### config.mk
export PLATFORM = ihp-sg13g2
export DESIGN_NAME = ctrl_blk_2
export DESIGN_NICKNAME = d
export VERILOG_FILES = /design/src/rtl/ctrl_pkg.sv /design/src/rtl/avg4_acc.sv /design/src/rtl/ctrl_blk_2.sv
export SDC_FILE = /design/constraint.sdc
export NUM_CORES = 1
export LEC_CHECK = 0
export BUFFER_PORTS_ARGS = -buffer_cell sg13g2_buf_2
export CAP_MARGIN = 20
export CORE_UTILIZATION = 45
export DETAILED_ROUTE_END_ITERATION = 12
export PLACE_DENSITY = 0.67
export SYNTH_ARGS = -nofsm -noshare
export SYNTH_HDL_FRONTEND = slang
export SYNTH_SLANG_ARGS = --single-unit
### constraint.sdc
create_clock -name clk_2 -period 3.3 [get_ports clk_2]
set_input_delay 0.165 -clock clk_2 [delete_from_list [all_inputs] [get_ports clk_2]]
set_output_delay 0.165 -clock clk_2 [all_outputs]
set_load 0.05 [all_outputs]
### src/rtl/ctrl_pkg.sv
// Shared definitions for the control subsystem: 2 MHz read-side FSM encoding,
// default RAM sizing, and the 50 MHz control-side clock constants.
package ctrl_pkg;

  localparam int RAM_DEPTH_DEF = 2048;

  localparam int CLK50_HZ  = 50_000_000;
  localparam int CLK2_HZ   = 2_000_000;
  localparam int CLK_RATIO = CLK50_HZ / CLK2_HZ;

  typedef enum logic [1:0] {
    IDLE = 2'b00,
    RD   = 2'b01,
    ACC  = 2'b10,
    WR   = 2'b11
  } state_t;

endpackage

### src/rtl/avg4_acc.sv
// Four-byte accumulator; the average is the sum with its two LSBs dropped.
module avg4_acc (
  input  logic       clk,
  input  logic       reset_n,
  input  logic       clear,
  input  logic       add_en,
  input  logic [7:0] din,
  output logic [7:0] avg
);

  // 10 bits hold 4 x 255 = 1020 without overflow.
  logic [9:0] acc;

  always_ff @(posedge clk) begin
    if (!reset_n) begin
      acc <= '0;
    end else if (clear) begin
      acc <= '0;
    end else if (add_en) begin
      acc <= acc + {2'b00, din};
    end
  end

  assign avg = acc[9:2];

endmodule

### src/rtl/ctrl_blk_2.sv
// Pulls bytes from a FIFO, averages each group of four and writes the result
// to RAM at a descending, wrapping address.
module ctrl_blk_2
  import ctrl_pkg::*;
#(
  parameter int RAM_DEPTH = RAM_DEPTH_DEF,
  parameter int ADDR_W    = 11
) (
  input  logic              clk_2,
  input  logic              reset_n,
  input  logic              empty,
  input  logic [7:0]        fifo_data,
  output logic              rd_fifo,
  output logic              ram_wr_n,
  output logic [ADDR_W-1:0] ram_addr,
  output logic [7:0]        ram_data,
  output state_t            fsm_state
);

  // FIFO handshake: empty is only looked at in IDLE; rd_fifo is a one-cycle
  // strobe and fifo_data is consumed on the following cycle (ACC).
  state_t            state, state_nxt;
  logic [1:0]        byte_cnt;
  logic [ADDR_W-1:0] addr;

  always_ff @(posedge clk_2) begin
    if (!reset_n) begin
      state    <= IDLE;
      byte_cnt <= '0;
      addr     <= ADDR_W'(RAM_DEPTH - 1);
    end else begin
      state <= state_nxt;
      if (state == ACC) byte_cnt <= byte_cnt + 2'd1;
      if (state == WR) begin
        byte_cnt <= '0;
        // RAM_DEPTH is a power of two, so 0 - 1 wraps to RAM_DEPTH-1.
        addr <= addr - ADDR_W'(1);
      end
    end
  end

  always_comb begin
    state_nxt = state;
    case (state)
      IDLE:    if (!empty) state_nxt = RD;
      RD:      state_nxt = ACC;
      ACC:     state_nxt = (byte_cnt == 2'd3) ? WR : IDLE;
      WR:      state_nxt = IDLE;
      default: state_nxt = IDLE;
    endcase
  end

  avg4_acc u_avg (
    .clk     (clk_2),
    .reset_n (reset_n),
    .clear   (state == WR),
    .add_en  (state == ACC),
    .din     (fifo_data),
    .avg     (ram_data)
  );

  assign rd_fifo   = (state == RD);
  assign ram_wr_n  = (state != WR);
  assign ram_addr  = addr;
  assign fsm_state = state;

endmodule
==> run metrics, run 1 <==
DRC violations left=0; most numerous cell in the Yosys netlist=sg13g2_dfrbpq_1; clock power share=0.212; TritonCTS Buffers=5; share of cells above drive strength 1=0.1621; Leak=174.0 nW; half-perimeter wire length of the detailed placement result=3943 um; clock tree buffer depth=2; number of fill cells in the layout=between 300 and 400; clock-pin slew reported for the worst setup and hold paths after clock tree synthesis=~50 ps; pin count of the biggest net entering global routing=9; Core ar.=about 6000 um^2; clock tree from TritonCTS=built; number of max-fanout violations in the final report=0; Routed wire per std cell=~20 um; Die Ht=around 120 um; post-cts hold buffer count=0; Final Hold Viols=0; Die Width=roughly 120 um; main area contributors after synthesis=sg13g2_dfrbpq_1, sg13g2_nor2_1, sg13g2_o21ai_1; kind of start point of the critical path=flop; Well Taps=0; Peak Freq=666.1 MHz; Sw Ratio=0.2018; minimum clock period after layout=1501 ps; growth of design area from synthesis to finish=17.44%; fin area=3384 um^2; final worst setup slack=1799 ps; number of nets in the layout=roughly 260; number of synthesized register bits=25; Detail Route Antenna Nets=0; power dissipated by switching net loads=122.5 uW; result of the run=complete, no violations; routed via count divided by cell count=around 5.6; top cells by count, synth=sg13g2_dfrbpq_1, sg13g2_nor2_1, sg13g2_nand2_1; setup skew after layout=~6.5 ps; setup violation total in the final timing report=0; power consumption=607.1 uW; worst skew pair latency=roughly 200 ps; clk sinks=25; average cell area after synthesis=14.93 um^2; part of the total power dissipated in combinational logic=0.119; unrepaired setup endpoints after global routing=false; number of instances in the placed design=245; power density cells=179.4 nW/um^2; Routed WL=5046 um; post-CTS setup buffers=0; Mapped Cells=around 190; worst-case hold slack=141.4 ps; number of port buffers=33; data required time of the worst path=~3400 ps; post-cts gate resize count=0; H-tree depth=2; library cell occupying the most area in the post-synthesis netlist=sg13g2_dfrbpq_1; antenna violations before repair=0; pins over their slew limit=0; post-synthesis instance area=2881 um^2; area of placed instances=3295 um^2; total internal power=484.4 uW; final cell count without fillers=roughly 250; IR drop worst, VDD=0.001719 V; Sum Neg Setup Slack=0 ps; all-layer global routing usage=0.05612; final RePlAce weighted congestion=0.4740; Netlist cell types=31; worst-case setup slack after placement=between 1500 and 2000 ps; Relative slew margins=0.8668; clock tree root buffer cell=sg13g2_buf_4; sort of element at the end of the critical path=flop; ratio of final minimum period to clock period=0.4549; transition time of the tightest slew-check pin=334.1 ps; DR iter-0 viols=48; antenna diode count=0; initial standard-cell utilization of the core=0.4783; vias in the first global route=1457; flip-flop cell with the highest count after synthesis=sg13g2_dfrbpq_1; Std-Cell Rows=20; count of vias placed by the detailed router=1405; Die ar.=about 13000 um^2; category of the critical setup timing path=flop to flop; sequential element share of the synthesized area=0.4251; number of maximum-capacitance constraint violations=0; Sequential Power Share=0.669; Min-Delay Path Class=primary input to flop; IO Pins=34; share of the core filled with cells in the final layout=0.5617; first drt pass iteration count=4; top-area cell type share of the netlist area=0.4251; maximum fanout along the worst path=7; Worst Path Arrival=1580 ps; first-pass GRT wire length=about 8300 um; Yosys warning count=1; Overflow after GRT=0
[power by group through the flow]
stage	clock [mW]	sequential [mW]	combinational [mW]
after floorplan	0	0.413	0.0504
after global placement	0	0.411	0.0725
after detailed placement	0	0.411	0.0722
after CTS	0.134	0.406	0.0724
after global routing	0.146	0.407	0.0803
final	0.128	0.406	0.0725
[sequential cells by signal (all words and copies together) (netlist names)]
register   flops
ram_addr      11
byte_cnt       2
u_avg.acc     10
fsm_state      2
[critical path, stage by stage (launching register included)]
cell	delay, ps
sg13g2_dfrbpq_1	260
sg13g2_nand3b_1	220
sg13g2_or4_1	230
sg13g2_or2_1	170
sg13g2_or3_1	190
sg13g2_nor4_2	130
sg13g2_xnor2_1	120
sg13g2_nand2_1	60
[per-layer routing]
metal | vias to the layer above | track usage | wire, um
Metal1 | 788 | - | -
Metal2 | 595 | 0.1392 | 2699
Metal3 | 22 | 0.09083 | 2245
Metal4 | 0 | 0 | 100
Metal5 | - | 0 | 0
[cell usage in the layout, fill, tap and decap left out, drive strengths merged]
cell    instances
a22oi           8
xnor2           5
nor4            4
mux2            5
and3            1
and2            4
nand3b          7
a221oi          1
or3             1
nor2           20
dfrbpq         25
nor2b           3
nand3          10
or2             8
inv            10
or4             3
nand2          17
nand4           6
a21o            5
buf            46
xor2            3
nor3            5
nand2b          3
a21oi          13
tiehi          25
and4            1
o21ai          14
[final timing paths]
kind                 from           end  slack [ps]  depth (start not counted)
min               reset_n  ram_addr[10]         140                          2
max reg2reg  fsm_state[0]  ram_addr[10]        1800                          7
max          fsm_state[0]  ram_addr[10]        1800                          7
min reg2reg  ram_addr[10]  ram_addr[10]         340                          2
[cells by family (layout without fill, tap and decap cells)]
logic type | after synthesis | after routing | synth area share
compound gates | 41 | 41 | 0.1441
xor+xnor | 8 | 8 | 0.04031
buf+inv | 20 | 56 | 0.05416
flops | 25 | 25 | 0.4251
mux | 5 | 5 | 0.03149
other cells | 1 | 25 | 0.002519
simple gates | 93 | 93 | 0.3023
[final cells by class]
| type | count | area [um^2] | share of cell area |
|---|---|---|---|
| clock buffer | 5 | 72.58 | 0.02145 |
| multi-input combinational | 147 | 1493 | 0.4413 |
| inverter | 7 | 38.10 | 0.01126 |
| timing repair buffer | 41 | 357.4 | 0.1056 |
| tie | 25 | 181.4 | 0.05362 |
| clock inverter | 3 | 16.33 | 0.004826 |
| sequential | 25 | 1225 | 0.3619 |
Note: power is estimated with default switching activity, not from simulation.
==> run 2, diff against run 1 <==
--- a/config.mk
+++ b/config.mk
@@ -9,7 +9,7 @@
 export CAP_MARGIN = 20
 export CORE_UTILIZATION = 45
 export DETAILED_ROUTE_END_ITERATION = 12
-export PLACE_DENSITY = 0.67
+export PLACE_DENSITY = 0.7
 export SYNTH_ARGS = -nofsm -noshare
 export SYNTH_HDL_FRONTEND = slang
 export SYNTH_SLANG_ARGS = --single-unit
==> constraint.sdc (replaced) <==
create_clock -name clk_2 -period 1.2 [get_ports clk_2]
set_input_delay 0.06 -clock clk_2 [delete_from_list [all_inputs] [get_ports clk_2]]
set_output_delay 0.06 -clock clk_2 [all_outputs]
set_load 0.05 [all_outputs]
==> run 2 against run 1 <==
Against the previous run: the run now ends with negative setup slack unresolved; cell area is 12% higher; power grew to 2.8 times the previous value; sequential cell count stayed put; utilization is 7.0 points higher; sequential power grew to 2.8 times the previous value; combinational power grew to 3.2 times the previous value; non-clock buffer count is 47 higher.
==> run metrics, run 2 (synthesis results as in run 1) <==
half-perimeter wire length of the detailed placement result=4545 um (was 3943 um); final RePlAce weighted congestion=0.4673 (was 0.4740); power density cells=449.7 nW/um^2 (was 179.4 nW/um^2); final cell count without fillers=300 (was 253); result of the run=finished with violations (was complete, no violations); violations in the final reports=negative setup slack; Die Ht=115.0 um (unchanged); DRC violations left=0 (unchanged); clock-pin slew reported for the worst setup and hold paths after clock tree synthesis=50 ps (about the same); Worst Hold Path Cells=3 (was 2); ratio of final minimum period to clock period=1.024 (was 0.4549); Final Hold Viols=0 (unchanged); vias in the first global route=1578 (was 1457); clock tree from TritonCTS=built (unchanged); delay of the slowest cell on the worst path=190 ps (was 260 ps); antenna diode count=0 (unchanged); area used by multi-input combinational logic=1544 um^2 (was 1493 um^2); Leak=150.5 nW (was 174.0 nW); all-layer global routing usage=0.06379 (was 0.05612); setup skew after layout=7.375 ps (was 6.516 ps); worst skew pair latency=200 ps (about the same); final worst setup slack=-28.93 ps (was 1799 ps); Overflow after GRT=0 (unchanged); clock tree buffer depth=2 (unchanged); number of instances in the placed design=274 (was 245); Std-Cell Rows=20 (unchanged); power consumption=1.711 mW (was 607.1 uW); antenna violations before repair=0 (unchanged); first-pass GRT wire length=9259 um (was 8272 um); post-cts hold buffer count=0 (unchanged); IR drop worst, VDD=0.009329 V (was 0.001719 V); startpoint of the lowest-slack register-to-register path=u_avg.acc[1] (was fsm_state[0]); endpoint of the worst-slack reg-to-reg timing path=u_avg.acc[4] (was ram_addr[10]); Detail Route Antenna Nets=0 (unchanged); sort of element at the end of the critical path=flop (unchanged); Worst Path Arrival=1310 ps (was 1580 ps); DR iter-0 viols=91 (was 48); clock tree root buffer cell=sg13g2_buf_4 (unchanged); CP delay by family, top=compound AO/OA/AOI/OAI gates (was simple AND/OR/NAND/NOR gates); worst-case hold slack=72.28 ps (was 141.4 ps); clk sinks=25 (unchanged); cell type of the slowest stage on the worst timing path=sg13g2_dfrbpq_2 (was sg13g2_dfrbpq_1); initial standard-cell utilization of the core=0.4783 (unchanged); area of placed instances=3529 um^2 (was 3295 um^2); worst-case setup slack after placement=-67.93 ps (was 1789 ps); kind of start point of the critical path=flop (unchanged); Well Taps=0 (unchanged); share of cells above drive strength 1=0.2133 (was 0.1621); cell-by-cell trace of the critical path=or2_1 > a221oi_1 > buf_2 > a21oi_2 > nor2_2 > xnor2_1 > mux2_1 > o21ai_1 (was nand3b_1 > or4_1 > or2_1 > or3_1 > nor4_2 > xnor2_1 > nand2_1); Relative slew margins=0.9088 (was 0.8668); most common library cell in the layout ignoring fill and taps=sg13g2_buf_1 (was sg13g2_buf_2); count of buffering cells on the critical path with inverters included=1 (was 0); number of fill cells in the layout=352 (was 359); number of nets in the layout=310 (was 263); data required time of the worst path=1280 ps (was 3380 ps); Hold Crit Start=empty (was reset_n); Worst R2R Path Depth=8 (was 7); category of the critical setup timing path=flop to flop (unchanged); TritonCTS Buffers=5 (unchanged); pins over their slew limit=0 (unchanged); share of the core filled with cells in the final layout=0.6316 (was 0.5617); register-to-register path setup slack=-30 ps (was 1800 ps); Min-Delay Path Class=primary input to flop (unchanged); count of vias placed by the detailed router=1630 (was 1405); setup violation total in the final timing report=6 (was 0); transition time of the tightest slew-check pin=228.6 ps (was 334.1 ps); Peak Freq=813.7 MHz (was 666.1 MHz); growth of design area from synthesis to finish=32.05% (was 17.44%); routed via count divided by cell count=5.433 (was 5.553); Die ar.=13230 um^2 (unchanged); Sum Neg Setup Slack=-146.8 ps (was 0 ps); commonest cells after routing, fill and taps aside=sg13g2_buf_1, sg13g2_buf_2, sg13g2_tiehi (was sg13g2_buf_2, sg13g2_dfrbpq_1, sg13g2_tiehi); maximum fanout along the worst path=5 (was 7); IO Pins=34 (unchanged); number of port buffers=33 (unchanged); Routed wire per std cell=20.43 um (was 19.94 um); Die Width=115.0 um (unchanged); number of maximum-capacitance constraint violations=0 (unchanged); area used by sequential logic in the layout=1232 um^2 (was 1225 um^2); Worst Hold Path EP=fsm_state[0] (was ram_addr[10]); unrepaired setup endpoints after global routing=true (was false); Routed WL=6128 um (was 5046 um); first drt pass iteration count=4 (unchanged); fin area=3805 um^2 (was 3384 um^2); H-tree depth=2 (unchanged); pin count of the biggest net entering global routing=9 (unchanged); Core ar.=6024 um^2 (unchanged); number of max-fanout violations in the final report=0 (unchanged); minimum clock period after layout=1229 ps (was 1501 ps); flip-flop count of the largest register, all copies and words added=11 (unchanged)
## run 2: cell types whose count changed in the layout (fill, tap and decap cells not counted), moves of 2 or more
cell             previous run  this run
sg13g2_a21oi_1             12        10
sg13g2_a21oi_2              1         3
sg13g2_buf_1                8        46
sg13g2_buf_2               33        41
sg13g2_dfrbpq_1            25        21
sg13g2_dfrbpq_2             0         4
sg13g2_nand2_1             17        15
sg13g2_nand2_2              0         2
sg13g2_nor2_1              20        17
sg13g2_nor2_2               0         3
## run 2: cell type report
| cell class | instances | share of cell area |
|---|---|---|
| multi-input cells | 147 | 0.4058 |
| flip-flops and latches | 25 | 0.3238 |
| repair buffers | 88 | 0.1893 |
| tie cells | 25 | 0.04769 |
| clock buffers | 5 | 0.01907 |
| inverters | 7 | 0.01001 |
| clock inverters | 3 | 0.004292 |
## run 2: how the worst max path moves through the flow
stage	start	to	slack [ps]	cells past startpoint
after floorplan	fsm_state[1]	ram_addr[10]	-290	9
after global placement	u_avg.acc[0]	u_avg.acc[7]	-20	9
after detailed placement	u_avg.acc[0]	u_avg.acc[7]	-70	9
after CTS	u_avg.acc[1]	u_avg.acc[4]	-30	8
after global routing	u_avg.acc[1]	u_avg.acc[4]	-130	8
final	u_avg.acc[1]	u_avg.acc[4]	-30	8
## run 2: what timing repair did
action,CTS,global route
gates resized for setup,1,14
pin swaps,5,3
endpoints found under the setup margin,6,14
setup buffers,4,17
## run 2: tightest hold or removal path, cell delays in order
cell and delay (ps):
sg13g2_buf_2 50, sg13g2_nor2b_1 90, sg13g2_nor3_1 40
## run 2: report_power, final
part           switching, mW  total (mW)  internal [mW]
registers             0.0160        1.12           1.10
logic                  0.143       0.231         0.0879
clock network          0.201       0.363          0.162
total                  0.360        1.71           1.35
## run 2: routing by layer
metal / wire [um] / track usage / vias up
Metal2: 3419 / 0.1689 / 711
Metal1: - / - / 890
Metal3: 2568 / 0.09505 / 29
Metal5: 0 / 0 / -
Metal4: 139 / 0 / 0
==> run 3, diff against run 2 <==
==> constraint.sdc (replaced) <==
create_clock -name clk_2 -period 1.2 [get_ports clk_2]
set_input_delay 0.06 -clock clk_2 [delete_from_list [all_inputs] [get_ports clk_2]]
set_output_delay 0.06 -clock clk_2 [all_outputs]
set_load 0.005 [all_outputs]
==> run 3 against run 2 <==
Against the previous run: the run still ends with negative setup slack unresolved; global-route usage down 0.23 points; clock power down 2%; critical path depth unchanged; routed wire length down 8.1%; final cell count down 5.0%; setup slack worse by 9.3 ps; sequential share of layout area up 1.2 points; sequential cell count unchanged; largest cell class unchanged.
==> run metrics, run 3 (synthesis results as in run 1) <==
clock tree root buffer cell=sg13g2_buf_4 (unchanged); clock tree buffer depth=2 (unchanged); number of fill cells in the layout=333 (was 352); clock-pin slew reported for the worst setup and hold paths after clock tree synthesis=50 ps (about the same); share of cells above drive strength 1=0.1930 (was 0.2133); Die Ht=115.0 um (unchanged); count of vias placed by the detailed router=1536 (was 1630); category of the critical setup timing path=flop to flop (unchanged); number of nets in the layout=295 (was 310); setup violation total in the final timing report=4 (was 6); transition time of the tightest slew-check pin=210.1 ps (was 228.6 ps); Routed WL=5629 um (was 6128 um); vias in the first global route=1523 (was 1578); DRC violations left=0 (unchanged); clk sinks=25 (unchanged); pins over their slew limit=0 (unchanged); half-perimeter wire length of the detailed placement result=4355 um (was 4545 um); Overflow after GRT=0 (unchanged); final RePlAce weighted congestion=0.4609 (was 0.4673); result of the run=finished with violations (unchanged); Detail Route Antenna Nets=0 (unchanged); post-cts hold buffer count=0 (unchanged); startpoint of the lowest-slack register-to-register path=u_avg.acc[1] (unchanged); first drt pass iteration count=4 (unchanged); part of the total power dissipated in combinational logic=0.117 (was 0.135); Std-Cell Rows=20 (unchanged); power density cells=454.6 nW/um^2 (was 449.7 nW/um^2); antenna diode count=0 (unchanged); total internal power=1.347 mW (was 1.351 mW); Relative slew margins=0.9162 (was 0.9088); Min-Delay Path Class=primary input to flop (unchanged); flip-flop count of the largest register, all copies and words added=11 (unchanged); data required time of the worst path=1280 ps (about the same); clock power share=0.214 (was 0.212); minimum clock period after layout=1238 ps (was 1229 ps); Leak=162.5 nW (was 150.5 nW); Die Width=115.0 um (unchanged); IR drop worst, VDD=0.002626 V (was 0.009329 V); antenna violations before repair=0 (unchanged); violations in the final reports=negative setup slack (unchanged); Hold Crit Start=empty (unchanged); Peak Freq=807.6 MHz (was 813.7 MHz); power consumption=1.666 mW (was 1.711 mW); H-tree depth=2 (unchanged); Core ar.=6024 um^2 (unchanged); kind of start point of the critical path=flop (unchanged); pin count of the biggest net entering global routing=9 (unchanged); ratio of final minimum period to clock period=1.032 (was 1.024); maximum fanout along the worst path=5 (unchanged); worst skew pair latency=200 ps (about the same); Worst Hold Path EP=fsm_state[0] (unchanged); share of the core filled with cells in the final layout=0.6084 (was 0.6316); power dissipated by switching net loads=319.3 uW (was 360.0 uW); initial standard-cell utilization of the core=0.4783 (unchanged); number of port buffers=33 (unchanged); Die ar.=13230 um^2 (unchanged); Worst Path Arrival=1320 ps (was 1310 ps); unrepaired setup endpoints after global routing=true (unchanged); sort of element at the end of the critical path=flop (unchanged); most common library cell in the layout ignoring fill and taps=sg13g2_buf_2 (was sg13g2_buf_1); Sw Ratio=0.1917 (was 0.2104); endpoint of the worst-slack reg-to-reg timing path=u_avg.acc[5] (was u_avg.acc[4]); TritonCTS Buffers=5 (unchanged); number of max-fanout violations in the final report=0 (unchanged); Worst R2R Path Depth=8 (unchanged); setup skew after layout=4.778 ps (was 7.375 ps); all-layer global routing usage=0.06147 (was 0.06379); Worst Hold Path Cells=3 (unchanged); routed via count divided by cell count=5.389 (was 5.433); clock tree from TritonCTS=built (unchanged); Routed wire per std cell=19.75 um (was 20.43 um); Well Taps=0 (unchanged); Final Hold Viols=0 (unchanged); worst-case hold slack=73.88 ps (was 72.28 ps); Sequential Power Share=0.669 (was 0.653); growth of design area from synthesis to finish=27.20% (was 32.05%); DR iter-0 viols=78 (was 91); final worst setup slack=-38.22 ps (was -28.93 ps); first-pass GRT wire length=8949 um (was 9259 um); IO Pins=34 (unchanged); number of maximum-capacitance constraint violations=0 (unchanged); register-to-register path setup slack=-40 ps (was -30 ps); commonest cells after routing, fill and taps aside=sg13g2_buf_2, sg13g2_buf_1, sg13g2_tiehi (was sg13g2_buf_1, sg13g2_buf_2, sg13g2_tiehi)
-- run 3: changes by cell type in the layout (fill, tap and decap cells not counted) --
cell,before,now
sg13g2_nand2_1,15,17
sg13g2_nor3_1,4,5
sg13g2_buf_4,6,5
sg13g2_buf_1,46,36
sg13g2_nor3_2,1,0
sg13g2_dfrbpq_2,4,3
sg13g2_buf_2,41,37
sg13g2_dfrbpq_1,21,22
sg13g2_nand2_2,2,0
-- run 3: worst max-delay path by stage --
stage / startpoint / endpoint / slack [ps]
final: u_avg.acc[1] / u_avg.acc[5] / -40
after detailed placement: u_avg.acc[1] / u_avg.acc[4] / -30
after global routing: u_avg.acc[0] / u_avg.acc[4] / -140
after floorplan: fsm_state[1] / ram_addr[10] / -170
after global placement: u_avg.acc[1] / u_avg.acc[4] / -30
after CTS: u_avg.acc[1] / u_avg.acc[4] / -50
-- run 3: what timing repair did --
action                     in CTS  in global routing
setup buffers                   4                  2
pin swaps                       3                  8
setup endpoints to repair       8                 12
gates resized for setup         1                  5
-- run 3: power groups by stage --
stage               clock network, mW  logic [mW]  registers [mW]
CTS                             0.370       0.190            1.11
detailed placement                  0       0.188            1.13
global placement                    0       0.185            1.13
floorplan                           0       0.117            1.13
global route                    0.408       0.218            1.11
finish                          0.357       0.195            1.11
-- run 3: stage by stage --
stage	TNS, ps	worst slack [ps]	instance area (um^2)	cells
4_1_cts	-157.2	-47.71	3634	284
3_3_place_gp	-68.54	-26.03	3513	272
3_5_place_dp	-70.47	-27.83	3513	272
2_1_floorplan	-465.5	-174.6	3072	217
6_report	-117.9	-38.22	3665	285
5_1_grt	-1004	-135.0	3665	285
-- run 3: worst max-delay path, stage by stage (launching register included) --
cell and delay [ps]:
sg13g2_dfrbpq_2 190, sg13g2_or2_1 100, sg13g2_a221oi_1 130, sg13g2_buf_2 130, sg13g2_a21oi_2 100, sg13g2_o21ai_1 120
sg13g2_nand4_1 130, sg13g2_mux2_1 160, sg13g2_o21ai_1 50
-- run 3: cell type report --
class	instances	area (um^2)	share of cell area
sequential	25	1230	0.3356
multi-input combinational	147	1530	0.4173
clock buffer	5	72.58	0.01980
inverter	7	38.10	0.01040
timing repair buffer	73	596.9	0.1629
clock inverter	3	16.33	0.004455
tie	25	181.4	0.04950
-- run 3: per-layer routing --
layer   track usage  vias to the layer above  wire, um
Metal5            0                        -         0
Metal4            0                        0       102
Metal2       0.1616                      656      3210
Metal1            -                      855         -
Metal3      0.09252                       25      2316
